This design was run with a modified .lib file in place of the original IHP SG13G2 PDK's. Gate delays, capacitances and power were changed (see the excerpt below), so these are not the results of the original IHP SG13G2. The PDK's .lef, .gds and wire RC files are unchanged.

### config.mk
export PLATFORM = ihp-sg13g2
export DESIGN_NAME = regfile_access_ctrl
export DESIGN_NICKNAME = d
export VERILOG_FILES = /design/src/rtl/regfile_pkg.sv /design/src/rtl/regfile_init_seq.sv /design/src/rtl/regfile_access_ctrl.sv
export SDC_FILE = /design/constraint.sdc
export NUM_CORES = 1
export LEC_CHECK = 0
export BUFFER_PORTS_ARGS = -buffer_cell sg13g2_buf_4
export CAP_MARGIN = 5
export CORE_UTILIZATION = 35
export CTS_BUF_LIST = sg13g2_buf_16
export CTS_CLUSTER_SIZE = 5
export DETAILED_ROUTE_END_ITERATION = 12
export LIB_FILES = /design/modified/sg13g2_stdcell_typ_1p20V_25C.lib
export PLACE_DENSITY = 0.58
export SYNTH_ARGS = -nofsm -noshare
export SYNTH_HDL_FRONTEND = slang
export SYNTH_SLANG_ARGS = --single-unit
### constraint.sdc
create_clock -name CLK -period 2.1 [get_ports CLK]
set_input_delay 0.42 -clock CLK [delete_from_list [all_inputs] [get_ports CLK]]
set_output_delay 0.42 -clock CLK [all_outputs]
set_load 0.03 [all_outputs]
### src/rtl/regfile_pkg.sv
// Shared types and defaults for the RegFile command-side master.
package regfile_pkg;

    localparam int unsigned ADDR_W_DEF = 6;
    localparam int unsigned DATA_W_DEF = 32;
    localparam int unsigned DEPTH_DEF  = 64;
    localparam logic [31:0] INIT_VAL_DEF = 32'h0000_0000;

    typedef enum logic [2:0] {
        StInit,
        StIdle,
        StWr,
        StRd,
        StResp
    } state_e;

    function automatic logic addr_in_range(input int unsigned addr, input int unsigned depth);
        return addr < depth;
    endfunction

endpackage

### src/rtl/regfile_init_seq.sv
// Post-reset clear sweep: walks addresses 0..DEPTH-1 once and flags completion.
module regfile_init_seq
    import regfile_pkg::*;
#(
    parameter int unsigned ADDR_W = ADDR_W_DEF,
    parameter int unsigned DEPTH  = DEPTH_DEF
) (
    input  logic              CLK,
    input  logic              RST,
    input  logic              en,
    output logic [ADDR_W-1:0] addr,
    output logic              done
);

    // One extra bit so the counter can park at DEPTH after the last write.
    logic [ADDR_W:0] cnt_q;

    assign addr = cnt_q[ADDR_W-1:0];
    assign done = (cnt_q == (ADDR_W + 1)'(DEPTH));

    always_ff @(posedge CLK) begin
        if (RST) begin
            cnt_q <= '0;
        end else if (en && !done) begin
            cnt_q <= cnt_q + 1'b1;
        end
    end

endmodule

### src/rtl/regfile_access_ctrl.sv
// Command-side RegFile master: clears the RegFile after reset, then serves
// single-outstanding reads and pipelined writes over valid/ready ports.
module regfile_access_ctrl
    import regfile_pkg::*;
#(
    parameter int unsigned       ADDR_W   = ADDR_W_DEF,
    parameter int unsigned       DATA_W   = DATA_W_DEF,
    parameter int unsigned       DEPTH    = DEPTH_DEF,
    parameter logic [DATA_W-1:0] INIT_VAL = DATA_W'(INIT_VAL_DEF)
) (
    input  logic              CLK,
    input  logic              RST,
    output logic              init_done,
    input  logic              cmd_valid,
    output logic              cmd_ready,
    input  logic              cmd_write,
    input  logic [ADDR_W-1:0] cmd_ra1,
    input  logic [ADDR_W-1:0] cmd_ra2,
    input  logic [ADDR_W-1:0] cmd_wa,
    input  logic [DATA_W-1:0] cmd_wd,
    output logic              rsp_valid,
    input  logic              rsp_ready,
    output logic [DATA_W-1:0] rsp_rd1,
    output logic [DATA_W-1:0] rsp_rd2,
    output logic [ADDR_W-1:0] rf_RA1,
    output logic [ADDR_W-1:0] rf_RA2,
    output logic [ADDR_W-1:0] rf_WA,
    output logic [DATA_W-1:0] rf_WD,
    output logic              rf_WE1,
    input  logic [DATA_W-1:0] rf_RD1,
    input  logic [DATA_W-1:0] rf_RD2
);

    state_e state_q, state_d;

    logic              init_done_d;
    logic              rsp_valid_d;
    logic [DATA_W-1:0] rsp_rd1_d, rsp_rd2_d;
    logic [ADDR_W-1:0] ra1_d, ra2_d, wa_d;
    logic [DATA_W-1:0] wd_d;
    logic              we_d;
    logic              ra1_oob_q, ra1_oob_d;
    logic              ra2_oob_q, ra2_oob_d;

    logic [ADDR_W-1:0] sweep_addr;
    logic              sweep_done;

    regfile_init_seq #(
        .ADDR_W (ADDR_W),
        .DEPTH  (DEPTH)
    ) u_init_seq (
        .CLK  (CLK),
        .RST  (RST),
        .en   (state_q == StInit),
        .addr (sweep_addr),
        .done (sweep_done)
    );

    assign cmd_ready = (state_q == StIdle) || (state_q == StWr);

    always_comb begin
        state_d     = state_q;
        init_done_d = init_done;
        rsp_valid_d = rsp_valid;
        rsp_rd1_d   = rsp_rd1;
        rsp_rd2_d   = rsp_rd2;
        ra1_d       = rf_RA1;
        ra2_d       = rf_RA2;
        wa_d        = rf_WA;
        wd_d        = rf_WD;
        we_d        = 1'b0;
        ra1_oob_d   = ra1_oob_q;
        ra2_oob_d   = ra2_oob_q;

        unique case (state_q)
            StInit: begin
                if (sweep_done) begin
                    state_d     = StIdle;
                    init_done_d = 1'b1;
                end else begin
                    we_d = 1'b1;
                    wa_d = sweep_addr;
                    wd_d = INIT_VAL;
                end
            end
            StIdle, StWr: begin
                if (cmd_valid) begin
                    if (cmd_write) begin
                        // Out-of-range writes are acknowledged but never strobe WE1.
                        state_d = StWr;
                        we_d    = addr_in_range(32'(cmd_wa), DEPTH);
                        wa_d    = cmd_wa;
                        wd_d    = cmd_wd;
                    end else begin
                        state_d   = StRd;
                        ra1_d     = cmd_ra1;
                        ra2_d     = cmd_ra2;
                        ra1_oob_d = !addr_in_range(32'(cmd_ra1), DEPTH);
                        ra2_oob_d = !addr_in_range(32'(cmd_ra2), DEPTH);
                    end
                end else begin
                    state_d = StIdle;
                end
            end
            StRd: begin
                rsp_rd1_d   = ra1_oob_q ? '0 : rf_RD1;
                rsp_rd2_d   = ra2_oob_q ? '0 : rf_RD2;
                rsp_valid_d = 1'b1;
                state_d     = StResp;
            end
            StResp: begin
                if (rsp_ready) begin
                    rsp_valid_d = 1'b0;
                    state_d     = StIdle;
                end
            end
            default: begin
                state_d = StInit;
            end
        endcase
    end

    always_ff @(posedge CLK) begin
        if (RST) begin
            state_q   <= StInit;
            init_done <= 1'b0;
            rsp_valid <= 1'b0;
            rsp_rd1   <= '0;
            rsp_rd2   <= '0;
            rf_RA1    <= '0;
            rf_RA2    <= '0;
            rf_WA     <= '0;
            rf_WD     <= '0;
            rf_WE1    <= 1'b0;
            ra1_oob_q <= 1'b0;
            ra2_oob_q <= 1'b0;
        end else begin
            state_q   <= state_d;
            init_done <= init_done_d;
            rsp_valid <= rsp_valid_d;
            rsp_rd1   <= rsp_rd1_d;
            rsp_rd2   <= rsp_rd2_d;
            rf_RA1    <= ra1_d;
            rf_RA2    <= ra2_d;
            rf_WA     <= wa_d;
            rf_WD     <= wd_d;
            rf_WE1    <= we_d;
            ra1_oob_q <= ra1_oob_d;
            ra2_oob_q <= ra2_oob_d;
        end
    end

endmodule

### ihp-sg13g2_excerpts/config.mk
# From ihp-sg13g2/config.mk (excerpt)
# The design's config.mk overrides what is set with ?=.
export DONT_USE_CELLS += \
sg13g2_lgcp_1 \
sg13g2_sighold \
sg13g2_slgcp_1 \
sg13g2_dfrbp_2
export IO_PLACER_V ?= Metal2
export IO_PLACER_H ?= Metal3
export MIN_ROUTING_LAYER    ?= Metal2
export MAX_ROUTING_LAYER    ?= Metal5
### ihp-sg13g2_excerpts/tech.lef
# From ihp-sg13g2/lef/sg13g2_tech.lef (excerpt)
LAYER Metal2
  TYPE ROUTING ;
  DIRECTION VERTICAL ;
  PITCH 0.48 ;
  WIDTH 0.20 ;
END Metal2
LAYER Metal3
  TYPE ROUTING ;
  DIRECTION HORIZONTAL ;
  PITCH 0.42 ;
  WIDTH 0.20 ;
END Metal3
LAYER Metal4
  TYPE ROUTING ;
  DIRECTION VERTICAL ;
  PITCH 0.48 ;
  WIDTH 0.20 ;
END Metal4
LAYER Metal5
  TYPE ROUTING ;
  DIRECTION HORIZONTAL ;
  PITCH 0.42 ;
  WIDTH 0.20 ;
END Metal5
# From ihp-sg13g2/lef/sg13g2_stdcell.lef (excerpt)
SITE CoreSite
  CLASS CORE ;
  SIZE 0.48 BY 3.78 ;
END CoreSite
### ihp-sg13g2_excerpts/setRC.tcl
# From ihp-sg13g2/setRC.tcl (excerpt)
# Resistance in kohm and capacitance in pF, per um of wire. Final timing uses extracted values instead.
set_layer_rc -layer Metal2 -resistance 2.53519E-03 -capacitance 1.69121E-04
set_layer_rc -layer Metal3 -resistance 1.54329E-03 -capacitance 1.82832E-04
set_layer_rc -layer Metal4 -resistance 6.31424E-04 -capacitance 1.66454E-04
set_layer_rc -layer Metal5 -resistance 6.84051E-04 -capacitance 8.57431E-05
set_wire_rc -signal -resistance 2.07259E-03 -capacitance 1.73072E-04
set_wire_rc -clock -resistance 2.48603E-03 -capacitance 1.44812E-04
### ihp-sg13g2_excerpts/modified/cells.lib
/* modified .lib: these are not the original PDK's values */
/* Excerpt of the modified library that the flow read. It holds, for a selection of cell families,
   the type with the most instances after synthesis of the first run. It also covers part of the
   worst setup path after layout of the first run. Some of that path's arcs have their delay table,
   with only the index points near the path's slews and loads. Of an arc's conditions, only those
   that set its delay on the path are kept. The other tables are samples, cut to their first index
   points. Other cells, attributes and tables are omitted. */
/* /design/modified/sg13g2_stdcell_typ_1p20V_25C.lib (modified) */
library (sg13g2_stdcell_typ_1p20V_25C) {
  delay_model : table_lookup;
  capacitive_load_unit (1,pf);
  leakage_power_unit : "1pW";
  time_unit : "1ns";
  voltage_unit : "1V";
  nom_voltage : 1.2;
  power_lut_template (POWER_7x7ds1) {
    variable_1 : input_transition_time;
    variable_2 : total_output_net_capacitance;
  }
  lu_table_template (TIMING_DELAY_7x7ds1) {
    variable_1 : input_net_transition;
    variable_2 : total_output_net_capacitance;
  }
  power_lut_template (passive_POWER_7x1ds1) {
    variable_1 : input_transition_time;
  }
  cell (sg13g2_a21oi_1) {
    area : 9.072;
    cell_leakage_power : 145.386;
    pin (Y) {
      direction : "output";
      function : "!((A1*A2)+B1)";
      timing () {
        related_pin : "A1";
        timing_sense : negative_unate;
        timing_type : combinational;
        cell_rise (TIMING_DELAY_7x7ds1) {
          index_1 ("0.0186, 0.0966");
          index_2 ("0.001, 0.0234, 0.039");
          values ( \
            "0.0572304, 0.218018, 0.327858", \
            "0.0886303, 0.257618, 0.367975" \
          );
        }
      }
      internal_power () {
        related_pin : "B1";
        rise_power (POWER_7x7ds1) {
          index_1 ("0.0186, 0.0966");
          index_2 ("0.001, 0.0234, 0.039");
          values ( \
            "0.00130082, 0.00156036, 0.00153642", \
            "0.00126634, 0.00141601, 0.00144387" \
          );
        }
      }
    }
    pin (A1) {
      direction : "input";
      capacitance : 0.00298378;
      rise_capacitance : 0.00295606;
      fall_capacitance : 0.0030115;
    }
    pin (A2) {
      direction : "input";
      capacitance : 0.003019;
      rise_capacitance : 0.00306486;
      fall_capacitance : 0.00297313;
    }
    pin (B1) {
      direction : "input";
      capacitance : 0.00284951;
      rise_capacitance : 0.00291931;
      fall_capacitance : 0.00277971;
    }
  }
  cell (sg13g2_and2_1) {
    area : 9.072;
    cell_leakage_power : 127.977;
    pin (X) {
      direction : "output";
      function : "(A*B)";
      timing () {
        related_pin : "A";
        timing_sense : positive_unate;
        timing_type : combinational;
        cell_rise (TIMING_DELAY_7x7ds1) {
          index_1 ("0.0186, 0.0966");
          index_2 ("0.001, 0.0234");
          values ( \
            "0.0729272, 0.14859", \
            "0.108336, 0.18507" \
          );
        }
      }
    }
    pin (A) {
      direction : "input";
      capacitance : 0.00322905;
      rise_capacitance : 0.00323135;
      fall_capacitance : 0.00322674;
    }
    pin (B) {
      direction : "input";
      capacitance : 0.00322087;
      rise_capacitance : 0.00328866;
      fall_capacitance : 0.00315308;
    }
  }
  cell (sg13g2_buf_1) {
    area : 7.2576;
    cell_leakage_power : 178.714;
    pin (X) {
      direction : "output";
      function : "A";
    }
    pin (A) {
      direction : "input";
      capacitance : 0.00287451;
      rise_capacitance : 0.00291177;
      fall_capacitance : 0.00283724;
    }
  }
  cell (sg13g2_buf_4) {
    area : 14.5152;
    pin (X) {
      direction : "output";
      function : "A";
      timing () {
        related_pin : "A";
        timing_sense : positive_unate;
        timing_type : combinational;
        cell_rise (TIMING_DELAY_7x7ds1) {
          index_1 ("0.0186, 0.0966, 0.174");
          index_2 ("0.001, 0.0936");
          values ( \
            "0.0921215, 0.190414", \
            "0.146331, 0.24616", \
            "0.18469, 0.287734" \
          );
        }
      }
    }
    pin (A) {
      direction : "input";
      capacitance : 0.00470173;
      rise_capacitance : 0.00490118;
      fall_capacitance : 0.00450229;
    }
  }
  cell (sg13g2_dfrbpq_1) {
    area : 48.9888;
    cell_leakage_power : 842.351;
    pin (Q) {
      direction : "output";
      function : "IQ";
      timing () {
        related_pin : "CLK";
        timing_sense : non_unate;
        timing_type : rising_edge;
        cell_fall (TIMING_DELAY_7x7ds1) {
          index_1 ("0.0186, 0.0966");
          index_2 ("0.001, 0.0234, 0.039");
          values ( \
            "0.197485, 0.267671, 0.311976", \
            "0.245624, 0.315972, 0.360452" \
          );
        }
      }
    }
    pin (CLK) {
      direction : "input";
      capacitance : 0.00276968;
      rise_capacitance : 0.00296935;
      fall_capacitance : 0.00253673;
      internal_power () {
        rise_power (passive_POWER_7x1ds1) {
          index_1 ("0.0186, 0.0966, 0.174");
          values ( \
            "0.0100526, 0.00970106, 0.00972508" \
          );
        }
      }
    }
    pin (D) {
      direction : "input";
      capacitance : 0.00141962;
      rise_capacitance : 0.00140953;
      fall_capacitance : 0.00142972;
    }
    pin (RESET_B) {
      direction : "input";
      capacitance : 0.00508666;
      rise_capacitance : 0.00509659;
      fall_capacitance : 0.00507838;
    }
    ff (IQ,IQN) {
      clear : "RESET_B'";
      clocked_on : "CLK";
      next_state : "D";
    }
  }
  cell (sg13g2_inv_1) {
    area : 5.4432;
    cell_leakage_power : 61.7431;
    pin (Y) {
      direction : "output";
      function : "!(A)";
      timing () {
        related_pin : "A";
        timing_sense : negative_unate;
        timing_type : combinational;
        cell_rise (TIMING_DELAY_7x7ds1) {
          index_1 ("0.0186, 0.0966, 0.174");
          index_2 ("0.001, 0.0234, 0.039");
          values ( \
            "0.0310527, 0.128194, 0.193487", \
            "0.0601484, 0.192342, 0.260236", \
            "0.0746835, 0.243155, 0.318968" \
          );
        }
      }
    }
    pin (A) {
      direction : "input";
      capacitance : 0.00240866;
      rise_capacitance : 0.00245213;
      fall_capacitance : 0.0023652;
    }
  }
  cell (sg13g2_mux2_1) {
    area : 18.144;
    cell_leakage_power : 330.094;
    pin (X) {
      direction : "output";
      function : "(!S*A0)+(S*A1)";
      timing () {
        related_pin : "A0";
        timing_sense : positive_unate;
        timing_type : combinational;
        cell_rise (TIMING_DELAY_7x7ds1) {
          index_1 ("0.0186, 0.0966");
          index_2 ("0.001, 0.0234");
          values ( \
            "0.125198, 0.23711", \
            "0.181476, 0.293915" \
          );
        }
      }
    }
    pin (A0) {
      direction : "input";
      capacitance : 0.00275274;
      rise_capacitance : 0.00279478;
      fall_capacitance : 0.0027107;
    }
    pin (A1) {
      direction : "input";
      capacitance : 0.00285576;
      rise_capacitance : 0.00289763;
      fall_capacitance : 0.0028139;
    }
    pin (S) {
      direction : "input";
      capacitance : 0.00499981;
      rise_capacitance : 0.00504562;
      fall_capacitance : 0.00495399;
    }
  }
  cell (sg13g2_nand2_1) {
    area : 7.2576;
    cell_leakage_power : 94.2449;
    pin (Y) {
      direction : "output";
      function : "!(A*B)";
      timing () {
        related_pin : "A";
        timing_sense : negative_unate;
        timing_type : combinational;
        cell_rise (TIMING_DELAY_7x7ds1) {
          index_1 ("0.0186, 0.0966");
          index_2 ("0.001, 0.0234");
          values ( \
            "0.025217, 0.0964149", \
            "0.0485132, 0.143759" \
          );
        }
      }
      internal_power () {
        related_pin : "B";
        rise_power (POWER_7x7ds1) {
          index_1 ("0.0186, 0.0966, 0.174");
          index_2 ("0.001, 0.0234");
          values ( \
            "0.00184142, 0.0019807", \
            "0.00169741, 0.0018522", \
            "0.00180724, 0.00179398" \
          );
        }
      }
    }
    pin (A) {
      direction : "input";
      capacitance : 0.00334768;
      rise_capacitance : 0.00339606;
      fall_capacitance : 0.0032993;
    }
    pin (B) {
      direction : "input";
      capacitance : 0.00345462;
      rise_capacitance : 0.00359139;
      fall_capacitance : 0.00331783;
    }
  }
  cell (sg13g2_nor2_1) {
    area : 7.2576;
    cell_leakage_power : 145.116;
    pin (Y) {
      direction : "output";
      function : "!(A+B)";
    }
    pin (A) {
      direction : "input";
      capacitance : 0.00380085;
      rise_capacitance : 0.00376523;
      fall_capacitance : 0.00383647;
    }
    pin (B) {
      direction : "input";
      capacitance : 0.00364882;
      rise_capacitance : 0.00374096;
      fall_capacitance : 0.00355668;
    }
  }
  cell (sg13g2_nor2_2) {
    area : 10.8864;
    pin (Y) {
      direction : "output";
      function : "!(A+B)";
      timing () {
        related_pin : "B";
        timing_sense : negative_unate;
        timing_type : combinational;
        cell_rise (TIMING_DELAY_7x7ds1) {
          index_1 ("0.0966, 0.174, 0.3294");
          index_2 ("0.001, 0.0234, 0.039");
          values ( \
            "0.0902736, 0.233174, 0.314869", \
            "0.108756, 0.282823, 0.371744", \
            "0.134387, 0.358745, 0.466702" \
          );
        }
      }
    }
    pin (A) {
      direction : "input";
      capacitance : 0.00725415;
      rise_capacitance : 0.007197;
      fall_capacitance : 0.0073113;
    }
    pin (B) {
      direction : "input";
      capacitance : 0.0070054;
      rise_capacitance : 0.0071889;
      fall_capacitance : 0.00682189;
    }
  }
  cell (sg13g2_o21ai_1) {
    area : 9.072;
    cell_leakage_power : 195.026;
    pin (Y) {
      direction : "output";
      function : "!((A1+A2)*B1)";
      timing () {
        related_pin : "A1";
        timing_sense : negative_unate;
        timing_type : combinational;
        cell_rise (TIMING_DELAY_7x7ds1) {
          index_1 ("0.0186, 0.0966, 0.174");
          index_2 ("0.001, 0.0234, 0.039");
          values ( \
            "0.106278, 0.355567, 0.526265", \
            "0.151604, 0.407091, 0.578238", \
            "0.181076, 0.451186, 0.62296" \
          );
        }
      }
    }
    pin (A1) {
      direction : "input";
      capacitance : 0.00428187;
      rise_capacitance : 0.00439951;
      fall_capacitance : 0.00416423;
    }
    pin (A2) {
      direction : "input";
      capacitance : 0.00424256;
      rise_capacitance : 0.00447998;
      fall_capacitance : 0.00400515;
    }
    pin (B1) {
      direction : "input";
      capacitance : 0.00407623;
      rise_capacitance : 0.00419052;
      fall_capacitance : 0.00396194;
    }
  }
  cell (sg13g2_or2_1) {
    area : 9.072;
    cell_leakage_power : 126.385;
    pin (X) {
      direction : "output";
      function : "(A+B)";
      timing () {
        related_pin : "A";
        timing_sense : positive_unate;
        timing_type : combinational;
        cell_rise (TIMING_DELAY_7x7ds1) {
          index_1 ("0.0186, 0.0966, 0.174");
          index_2 ("0.001, 0.0234, 0.039");
          values ( \
            "0.0924414, 0.200639, 0.271869", \
            "0.15339, 0.262446, 0.333763", \
            "0.192695, 0.303177, 0.374427" \
          );
        }
      }
    }
    pin (A) {
      direction : "input";
      capacitance : 0.00209844;
      rise_capacitance : 0.00209041;
      fall_capacitance : 0.00210646;
    }
    pin (B) {
      direction : "input";
      capacitance : 0.00195255;
      rise_capacitance : 0.00199662;
      fall_capacitance : 0.00190848;
    }
  }
  cell (sg13g2_tiehi) {
    area : 7.2576;
    cell_leakage_power : 50.5175;
    pin (L_HI) {
      direction : "output";
      function : "1";
    }
  }
  cell (sg13g2_xnor2_1) {
    area : 14.5152;
    cell_leakage_power : 161.657;
    pin (Y) {
      direction : "output";
      function : "!(A^B)";
      timing () {
        related_pin : "A";
        timing_sense : positive_unate;
        timing_type : combinational;
        when : "B";
        cell_fall (TIMING_DELAY_7x7ds1) {
          index_1 ("0.0186, 0.0966, 0.174");
          index_2 ("0.001, 0.0234");
          values ( \
            "0.132419, 0.312387", \
            "0.198525, 0.378871", \
            "0.242124, 0.423358" \
          );
        }
      }
    }
    pin (A) {
      direction : "input";
      capacitance : 0.00505961;
      rise_capacitance : 0.00508948;
      fall_capacitance : 0.00502974;
    }
    pin (B) {
      direction : "input";
      capacitance : 0.00457948;
      rise_capacitance : 0.00459865;
      fall_capacitance : 0.00456031;
    }
  }
}
The following results are with the modified .lib, not the original.
Cells and area after synthesis of the first run, for the excerpt's cell types
instances and area
  library cell      count  total area (um^2)
  nand2_1           144    1,045.1
  dfrbpq_1          127    6,221.6
  a21oi_1           81     734.8
  and2_1            35     317.5
  buf_1             29     210.5
  inv_1             15     81.6
  nor2_1            14     101.6
  mux2_1            6      108.9
  buf_4             5      72.6
  xnor2_1           5      72.6
  nor2_2            1      10.9
  o21ai_1           1      9.1
  or2_1             1      9.1
  tiehi             1      7.3
  other types (15)  79     992.4
  total             544    9,995.5

Worst setup path after layout of the first run, arc by arc
With extracted wires. A load is pins plus wire; the timer also models wire resistance, so a delay can differ from the table's value at that load.

launch
  path type = register to output
  launch clock arrival = 0.4141 ns

arc by arc
  library cell  timing arc  edges       wire delay to the input (ns)  slew at the input (ns)  fanout  load (pF)  cell delay (ns)  output arrival (ns)
  dfrbpq_1      CLK->Q      rise->fall  0.0000                        0.0254                  4       0.0189     0.2577           0.6718
  xnor2_1       A->Y        fall->fall  0.0001                        0.0840                  2       0.0130     0.2845           0.9563
  nor2_2        B->Y        fall->rise  0.0001                        0.1817                  2       0.0110     0.1886           1.1450
  buf_4         A->X        rise->rise  0.0001                        0.1517                  8       0.0557     0.2330           1.3781
  buf_4         A->X        rise->rise  0.0019                        0.0954                  1       0.0351     0.1819           1.5619

end of the path
  data arrival time = 1.5626 ns
  data required time = 1.6800 ns
  slack = 0.1174 ns

The following results are with the modified .lib, not the original.
==> flow_summary.ini, run 1 <==
[run_status]
status = finished, violations left
violations = max-fanout violations

[sta]
setup_viol = 0
drv_fanout = 1
final_hold_viol_count = 0
slew_violations = 0
setup_slack_ps = 117.4
worst_pin_slew_ps = 504.3
fin_skew_ps = 6.221
slew_headroom = 0.7989
rsz0062_at_grt = false
finalCritPeriodShare = 0.9441
finalSetupTns_ps = 0
period_needed_ps = 1983
max_freq_mhz = 504.4

[finish]
antenna_cells = 0
syn_to_final_growth_pct = 66.98
regArea_sq_um = 6222
fillCellCount = 1454
fin_cells = 982
post-route-cell-area_sq_um = 16690
fin_nets = 1102
drive_above_1_share = 0.3045
multi_input_area_sq_um = 3313

[power_and_ir_drop]
pwr-share-seq = 0.421
p_int_mw = 5.782
powerDensity_nw_per_um2 = 426.4
clkPwrFrac = 0.554
total_leakage_power_nw = 928.5
ir_drop_uv = 8436
swShare = 0.1873
combPwrFrac = 0.025
power.switching_mw = 1.333

[routing]
wl_um = 25030
vias_per_cell = 4.938
drc = 0
route.metal3.wl_um = 11140
wl_metal4_um = 328
vias = 4849
routedLengthmetal2_um = 13560
firstDrtPassIters = 4
ant_nets = 0
wl_per_cell_um = 25.49
drt_iter0_markers = 176

[critical_path]
rr_startpoint = state_q[0]
end_kind = output port
rrSetupSlack_ps = 180
worstPathRequired_ps = 1680
start_kind = flop
r2r_end = rf_WD[20]
cp_max_fo = 8
worstRegToRegCells = 7
arrival_ps = 1560
critical_path_class = flop to output port

[clock_network]
clock_sinks = 127
path_clk_slew_ps = 30
cts_max_level = 5
cts_tree = built
cts_root_buffer = buf_16
cts_buffer_depth = 3
cts_buffers = 49
clock_latency_ps = 420

[global_route]
grt_pass1_wl_um = 37860
grt_overflow = 0
grt_max_degree = 17
antenna_found_initial = 0
grt_use_total = 0.08092
first_global_vias = 5175

[flow_run]
max_cap_violations = 0

[min_path]
whs_path_depth = 3
min_path_type = input port to flop
hold_path_end = rsp_rd2[23]
min_from = rf_RD2[23]

[die]
fp.dieW_um = 204.0
num_io_pins = 237
fp-row-count = 44
initial_core_util = 0.3567
die_y_um = 204.0
fp.coreArea_sq_um = 28020
die_area_sq_um = 41610
num_tap_cells = 0

[yosys]
synthDistinctLibCells = 29
syn_area_sq_um = 9996
yosysSeqAreaShare = 0.6224
avgSynthCellArea_sq_um = 18.37
ys_ff_latch = 127
synth_top_area_cell = dfrbpq_1
synth_common_cells = 144 x nand2_1, 127 x dfrbpq_1, 81 x a21oi_1
synth_warnings = 1
syn_inst = 544
yosys-top-cells-area = dfrbpq_1 62%, nand2_1 10%, a21oi_1 7.4%, a21o_1 4.3%, and2_1 3.2%
yosys_most_used_dff = dfrbpq_1
yosysMostFrequentCell = nand2_1
yosys.area.top_type_share = 0.6224

[placement]
hpwl_um = 20520
gp_congestion = 0.5678
post-place-ws_ps = 14.33
place_area_sq_um = 14440
placedCellCount = 931
io_buffers = 236
through the flow:
step | hold slack [ps] | power [mW] | utilization
final | 218.8 | 7.117 | 0.5956
after global routing | 190.8 | 7.311 | 0.5956
after CTS | 187.7 | 7.170 | 0.5952
after detailed placement | 382.4 | 3.194 | 0.5153
after global placement | 377.1 | 3.192 | 0.5153
after floorplan | 405.8 | 3.072 | -
layout by cell type (no fill, tap or decap), types with 3 or more instances in the layout:
master    instances
buf_4           238
nand2_1         144
dfrbpq_1        127
tiehi           127
a21oi_1          81
buf_1            56
buf_16           49
and2_1           35
a21o_1           34
inv_1            16
nor2_1           14
nand2b_1         14
a221oi_1          8
buf_2             7
mux2_1            6
xnor2_1           5
nand3_1           5
nor4_2            3
nand4_1           3
state kept, by name, indices dropped and copies added (netlist names):
| signal | count |
|---|---|
| rf_WD | 32 |
| rf_WA | 6 |
| u_init_seq.cnt_q | 7 |
| rf_RA1 | 6 |
| init_done | 1 |
| state_q | 3 |
| rf_RA2 | 6 |
| rsp_rd2 | 32 |
| rf_WE1 | 1 |
| rsp_rd1 | 32 |
| rsp_valid | 1 |
layer usage:
layer	vias to the layer above	part of all wire	track usage
Metal4	0	0.013	0.0009637
Metal2	2163	0.54	0.2045
Metal3	39	0.45	0.1267
Metal1	2647	-	-
Metal5	-	0	0
critical path: stages, from the launching register on:
cell,delay [ps]
dfrbpq_1,260
xnor2_1,280
nor2_2,190
buf_4,230
buf_4,180
how the worst max path moves through the flow:
stage / cells past startpoint / endpoint / startpoint / slack [ps]
after CTS: 6 / rf_WD[20] / u_init_seq.cnt_q[2] / 60
after floorplan: 7 / rf_WD[10] / state_q[0] / 250
after global routing: 4 / cmd_ready / state_q[1] / 5
final: 4 / cmd_ready / state_q[0] / 120
after global placement: 6 / rf_WD[5] / state_q[0] / 160
after detailed placement: 6 / rf_WD[20] / state_q[0] / 10
cell type report:
cell class | count | area share
clock buffers | 49 | 0.1332
repair buffers | 301 | 0.2351
clock inverters | 1 | 0.0003261
tie cells | 127 | 0.05522
flip-flops and latches | 127 | 0.3728
inverters | 15 | 0.004892
multi-input cells | 362 | 0.1985
power by group through the flow:
stage	registers [mW]	logic, mW	clock network [mW]
floorplan	3.02	0.0490	0
global placement	3.02	0.172	0
detailed placement	3.02	0.173	0
CTS	2.99	0.174	4.00
global route	2.99	0.193	4.12
finish	3.00	0.176	3.95
what timing repair did:
action | 4_1_cts | 5_1_grt
pin swaps | 1 | 3
hold buffers | 0 | 0
resized for setup | 1 | 5
setup buffers | 1 | 0
setup endpoints to repair | 1 | 31
kinds of logic (layout without fill, tap and decap cells):
logic type	Yosys count	count (layout)	synth area share
and+or+nand+nor	225	225	0.1815
DFF	127	127	0.6224
muxes	6	6	0.01089
xor gates and xnor gates	6	6	0.008713
buffers and inverters	54	366	0.04538
AOI/OAI and AO/OA	125	125	0.1303
other	1	127	0.0007261
Power figures use the tool's default switching activity.
==> run 2: changes to the inputs <==
--- a/config.mk
+++ b/config.mk
@@ -12,7 +12,6 @@
 export CTS_CLUSTER_SIZE = 5
 export DETAILED_ROUTE_END_ITERATION = 12
 export LIB_FILES = /design/modified/sg13g2_stdcell_typ_1p20V_25C.lib
-export PLACE_DENSITY = 0.58
 export SYNTH_ARGS = -nofsm -noshare
 export SYNTH_HDL_FRONTEND = slang
 export SYNTH_SLANG_ARGS = --single-unit
The following results are with the modified .lib, not the original.
==> run 2 against run 1 <==
The flow still finishes with violations (max-fanout violations). Worst setup slack got worse by 11 ps. Sequential power barely moved. Die area did not move. Fmax fell by 0.58%. Final area rose by 0.11%. Sequential cell count did not move. Critical path type unchanged.
==> flow_summary.ini, run 2 (synthesized netlist as in run 1, its figures left out) <==
[critical_path]
path_buf_inv = 2
start_kind = flop
r2r_end = rf_WD[31]
worstRegToRegCells = 8
slowest_delay_ps = 270
rrSetupSlack_ps = 190
cpMaxStageDelayCell = xnor2_1
path_cells = xnor2_1 -> nor2_2 -> buf_2 -> buf_4
end_kind = output port
critical_path_class = flop to output port
cp_max_fo = 8
worstPathRequired_ps = 1680
arrival_ps = 1570
critPathTopFamily = buffers and inverters
rr_startpoint = state_q[0]

[min_path]
min_path_type = input port to flop
hold_path_end = rsp_rd2[27]
whs_path_depth = 3
min_from = rf_RD2[27]

[sta]
rsz0062_at_grt = false
finalCritPeriodShare = 0.9495
holdWs_ps = 219.4
drv_fanout = 1
slew_headroom = 0.8817
max_freq_mhz = 501.5
fin_skew_ps = 6.701
period_needed_ps = 1994
setup_viol = 0
final_hold_viol_count = 0
worst_pin_slew_ps = 296.6
slew_violations = 0

[power_and_ir_drop]
power.total_mw = 7.093
swShare = 0.1846
powerDensity_nw_per_um2 = 424.5
pwr-share-seq = 0.422
total_leakage_power_nw = 926.3
clkPwrFrac = 0.553
ir_drop_uv = 16550
power.switching_mw = 1.310
p_int_mw = 5.782
combPwrFrac = 0.024

[finish]
fillCellCount = 1470
regArea_sq_um = 6222
post-route-cell-area_sq_um = 16710
multi_input_area_sq_um = 3313
final_cell_mix = 237 x buf_4, 144 x nand2_1, 127 x dfrbpq_1, 127 x tiehi, 81 x a21oi_1
final_common_cell = buf_4
syn_to_final_growth_pct = 67.16
top_regs = rf_WD x32, rsp_rd1 x32, rsp_rd2 x32
fin_nets = 1100
drive_above_1_share = 0.3102
antenna_cells = 0

[die]
die_y_um = 204.0
fp-row-count = 44
initial_core_util = 0.3567
die_area_sq_um = 41610
num_tap_cells = 0
fp.dieW_um = 204.0
num_io_pins = 237
fp.coreArea_sq_um = 28020

[routing]
drc = 0
firstDrtPassIters = 4
wl_um = 23710
vias = 4774
drt_iter0_markers = 134
wl_per_cell_um = 24.20
vias_per_cell = 4.871
ant_nets = 0

[clock_network]
cts_max_level = 5
holdBufCountCts = 0
path_clk_slew_ps = 30
cts_root_buffer = buf_16
cts_buffer_depth = 3
clock_latency_ps = 420
cts_tree = built
clock_sinks = 127
cts_buffers = 49

[global_route]
antenna_found_initial = 0
grt_max_degree = 17
grt_overflow = 0
first_global_vias = 5069
grt_pass1_wl_um = 35770
grt_use_total = 0.07633

[flow_run]
max_cap_violations = 0

[placement]
place_area_sq_um = 14460
hpwl_um = 19290
gp_congestion = 0.5468
io_buffers = 236

[run_status]
violations = max-fanout violations
status = finished, violations left
## run 2: worst max path at each step
stage,end,start,cells past startpoint
after detailed placement,rf_RA1[2],state_q[0],7
after CTS,rf_RA1[2],state_q[1],7
after floorplan,rf_WD[10],state_q[0],7
final,cmd_ready,state_q[0],4
after global placement,rf_WD[24],state_q[0],8
after global routing,cmd_ready,state_q[1],4
## run 2: cell type report
type | instances | share of cell area
repair buffers | 299 | 0.2360
tie cells | 127 | 0.05516
clock buffers | 49 | 0.1330
inverters | 15 | 0.004887
flip-flops and latches | 127 | 0.3724
clock inverters | 1 | 0.0003258
multi-input cells | 362 | 0.1983
## run 2: timing repair
| action | CTS | global route |
|---|---|---|
| pin swaps | 0 | 1 |
| resized for setup | 1 | 0 |
| setup endpoints to repair | 1 | 7 |
| setup buffers | 0 | 2 |
## run 2: metal layers
| layer | vias to the layer above | GRT usage | wire (um) |
|---|---|---|---|
| Metal1 | 2647 | - | - |
| Metal5 | - | 0 | 0 |
| Metal3 | 46 | 0.1199 | 10460 |
| Metal4 | 0 | 0 | 241 |
| Metal2 | 2081 | 0.1934 | 13010 |
## run 2: tightest hold or removal path: cells and delay by family
kind	cells	cell delay (ps)
buffers and inverters	1	70
and+or+nand+nor	1	40
AOI/OAI and AO/OA	1	60
## run 2: through the flow
step | TNS (ps) | worst slack, ps | instances | utilization
2_1_floorplan | 0 | 249.2 | 670 | -
3_3_place_gp | 0 | 239.0 | 926 | 0.5156
3_5_place_dp | -15.30 | -11.83 | 928 | 0.5161
4_1_cts | 0 | 2.603 | 978 | 0.5957
5_1_grt | 0 | 5.980 | 980 | 0.5963
6_report | 0 | 106.0 | 980 | 0.5963
## run 2: power by group through the flow
stage          sequential, mW  clock [mW]  combinational (mW)
2_1_floorplan            3.02           0              0.0490
6_report                 2.99        3.93               0.173
3_3_place_gp             3.02           0               0.171
5_1_grt                  2.99        4.10               0.191
3_5_place_dp             3.02           0               0.171
4_1_cts                  2.99        3.98               0.172
==> run 3: changes to the inputs <==
==> constraint.sdc (replaced) <==
create_clock -name CLK -period 1.9 [get_ports CLK]
set_input_delay 0.38 -clock CLK [delete_from_list [all_inputs] [get_ports CLK]]
set_output_delay 0.38 -clock CLK [all_outputs]
set_load 0.03 [all_outputs]
The following results are with the modified .lib, not the original.
==> run 3 against run 2 <==
Critical path type is now flop to flop. Largest power group unchanged. Critical path depth increased by 2. First-iteration DRC count increased by 2.2%. Sequential power increased by 11%. Non-clock buffer count increased by 11. The run still ends with max-fanout violations unresolved. Highest routed layer unchanged. Via count decreased by 0.21%.
==> flow_summary.ini, run 3 (synthesized netlist as in run 1, its figures left out) <==
[routing]
vias_per_cell = 4.807
route.metal3.wl_um = 10480
wl_um = 24090
drc = 0
vias = 4764
routedLengthmetal2_um = 13250
firstDrtPassIters = 4
wl_metal4_um = 350
drt_iter0_markers = 137
ant_nets = 0
wl_per_cell_um = 24.30

[die]
num_io_pins = 237
initial_core_util = 0.3567
fp.coreArea_sq_um = 28020
die_y_um = 204.0
num_tap_cells = 0
die_area_sq_um = 41610
fp-row-count = 44
fp.dieW_um = 204.0

[power_and_ir_drop]
power.switching_mw = 1.454
clkPwrFrac = 0.554
combPwrFrac = 0.025
ir_drop_uv = 11760
total_leakage_power_nw = 920.2
swShare = 0.1852
p_int_mw = 6.392
pwr-share-seq = 0.422
powerDensity_nw_per_um2 = 465.3

[sta]
final_hold_viol_count = 0
slew_violations = 0
holdWs_ps = 171.3
finalCritPeriodShare = 0.9689
max_freq_mhz = 543.2
drv_fanout = 1
setup_viol = 0
rsz0062_at_grt = true
slew_headroom = 0.8744
setup_slack_ps = 59.02
period_needed_ps = 1841
worst_pin_slew_ps = 314.9
fin_skew_ps = 20.52

[critical_path]
critPathTopFamily = buffers and inverters
rrSetupSlack_ps = 60
cpMaxStageDelayCell = mux2_1
arrival_ps = 2060
path_cells = xnor2_1 -> nor2_2 -> buf_8 -> buf_1 -> mux2_1 -> a221oi_1
path_buf_inv = 2
r2r_end = rf_WA[2]
end_kind = flop
cp_max_fo = 5
rr_startpoint = state_q[0]
slowest_delay_ps = 330
worstRegToRegCells = 6
worstPathRequired_ps = 2120
start_kind = flop
critical_path_class = flop to flop

[global_route]
grt_overflow = 0
antenna_found_initial = 0
grt_use_total = 0.07835
grt_pass1_wl_um = 36690
grt_max_degree = 17
first_global_vias = 5270

[finish]
post-route-cell-area_sq_um = 16860
fin_nets = 1111
fin_cells = 991
fillCellCount = 1464
top_regs = rf_WD x32, rsp_rd1 x32, rsp_rd2 x32
drive_above_1_share = 0.3189
antenna_cells = 0
final_cell_mix = 244 x buf_4, 144 x nand2_1, 127 x dfrbpq_1, 127 x tiehi, 81 x a21oi_1
final_common_cell = buf_4
syn_to_final_growth_pct = 68.72

[clock_network]
clock_latency_ps = 430
cts_root_buffer = buf_16
cts_buffers = 49
cts_tree = built
cts_buffer_depth = 3
holdBufCountCts = 0
clock_sinks = 127
cts_max_level = 5
path_clk_slew_ps = 30

[run_status]
status = finished, violations left
violations = max-fanout violations

[min_path]
whs_path_depth = 3
min_path_type = input port to flop
min_from = rf_RD2[19]
hold_path_end = rsp_rd2[19]

[placement]
gp_congestion = 0.5420
placedCellCount = 934
post-place-ws_ps = -57.90
hpwl_um = 19330
place_area_sq_um = 14490
io_buffers = 236

[flow_run]
max_cap_violations = 0
run 3: cell types whose count changed in the layout (fill, tap and decap cells not counted), sizes merged:
cell and delta:
buf +11
run 3: layer usage:
layer | track usage | up-vias | share of wire
Metal3 | 0.1229 | 29 | 0.44
Metal2 | 0.1972 | 2067 | 0.55
Metal1 | - | 2668 | -
Metal4 | 0.001392 | 0 | 0.015
Metal5 | 0 | - | 0
run 3: worst min-delay path, cell delays in order:
cell and delay [ps]:
buf_4 70, nand2_1 30, a21oi_1 60
run 3: through the flow:
stage	total power [mW]	utilization	TNS (ps)
6_report	7.847	0.6019	0
2_1_floorplan	3.396	-	0
3_5_place_dp	3.530	0.5172	-460.3
4_1_cts	7.906	0.5973	0
5_1_grt	8.059	0.6019	-98.92
3_3_place_gp	3.530	0.5172	-35.53
run 3: power by group through the flow:
stage / combinational (mW) / clock, mW / sequential (mW)
floorplan: 0.0542 / 0 / 3.34
global placement: 0.193 / 0 / 3.34
detailed placement: 0.193 / 0 / 3.34
CTS: 0.193 / 4.40 / 3.31
global route: 0.217 / 4.53 / 3.31
finish: 0.195 / 4.34 / 3.31
run 3: worst max-delay path by stage:
stage | to | depth (start not counted) | startpoint | slack (ps)
4_1_cts | rf_WD[8] | 8 | state_q[1] | 5
3_5_place_dp | rsp_rd2[23] | 6 | state_q[2] | -60
2_1_floorplan | rf_WD[10] | 7 | state_q[0] | 50
3_3_place_gp | rsp_rd2[14] | 6 | state_q[2] | -10
5_1_grt | cmd_ready | 4 | state_q[0] | -40
6_report | rf_WA[2] | 6 | state_q[0] | 60
run 3: cell type report:
cell class              instances  area [sq um]  share of cell area
multi-input cells             362          3319              0.1968
inverters                      15         81.65            0.004841
flip-flops and latches        127          6222              0.3689
tie cells                     127         921.7             0.05465
clock buffers                  49          2223              0.1318
repair buffers                310          4093              0.2427
clock inverters                 1         5.443           0.0003228
run 3: repair_timing:
item | in CTS | in global routing
pin swaps | 1 | 3
cloned | 0 | 0
setup buffers | 1 | 6
setup endpoints to repair | 27 | 56
gates resized for setup | 2 | 20
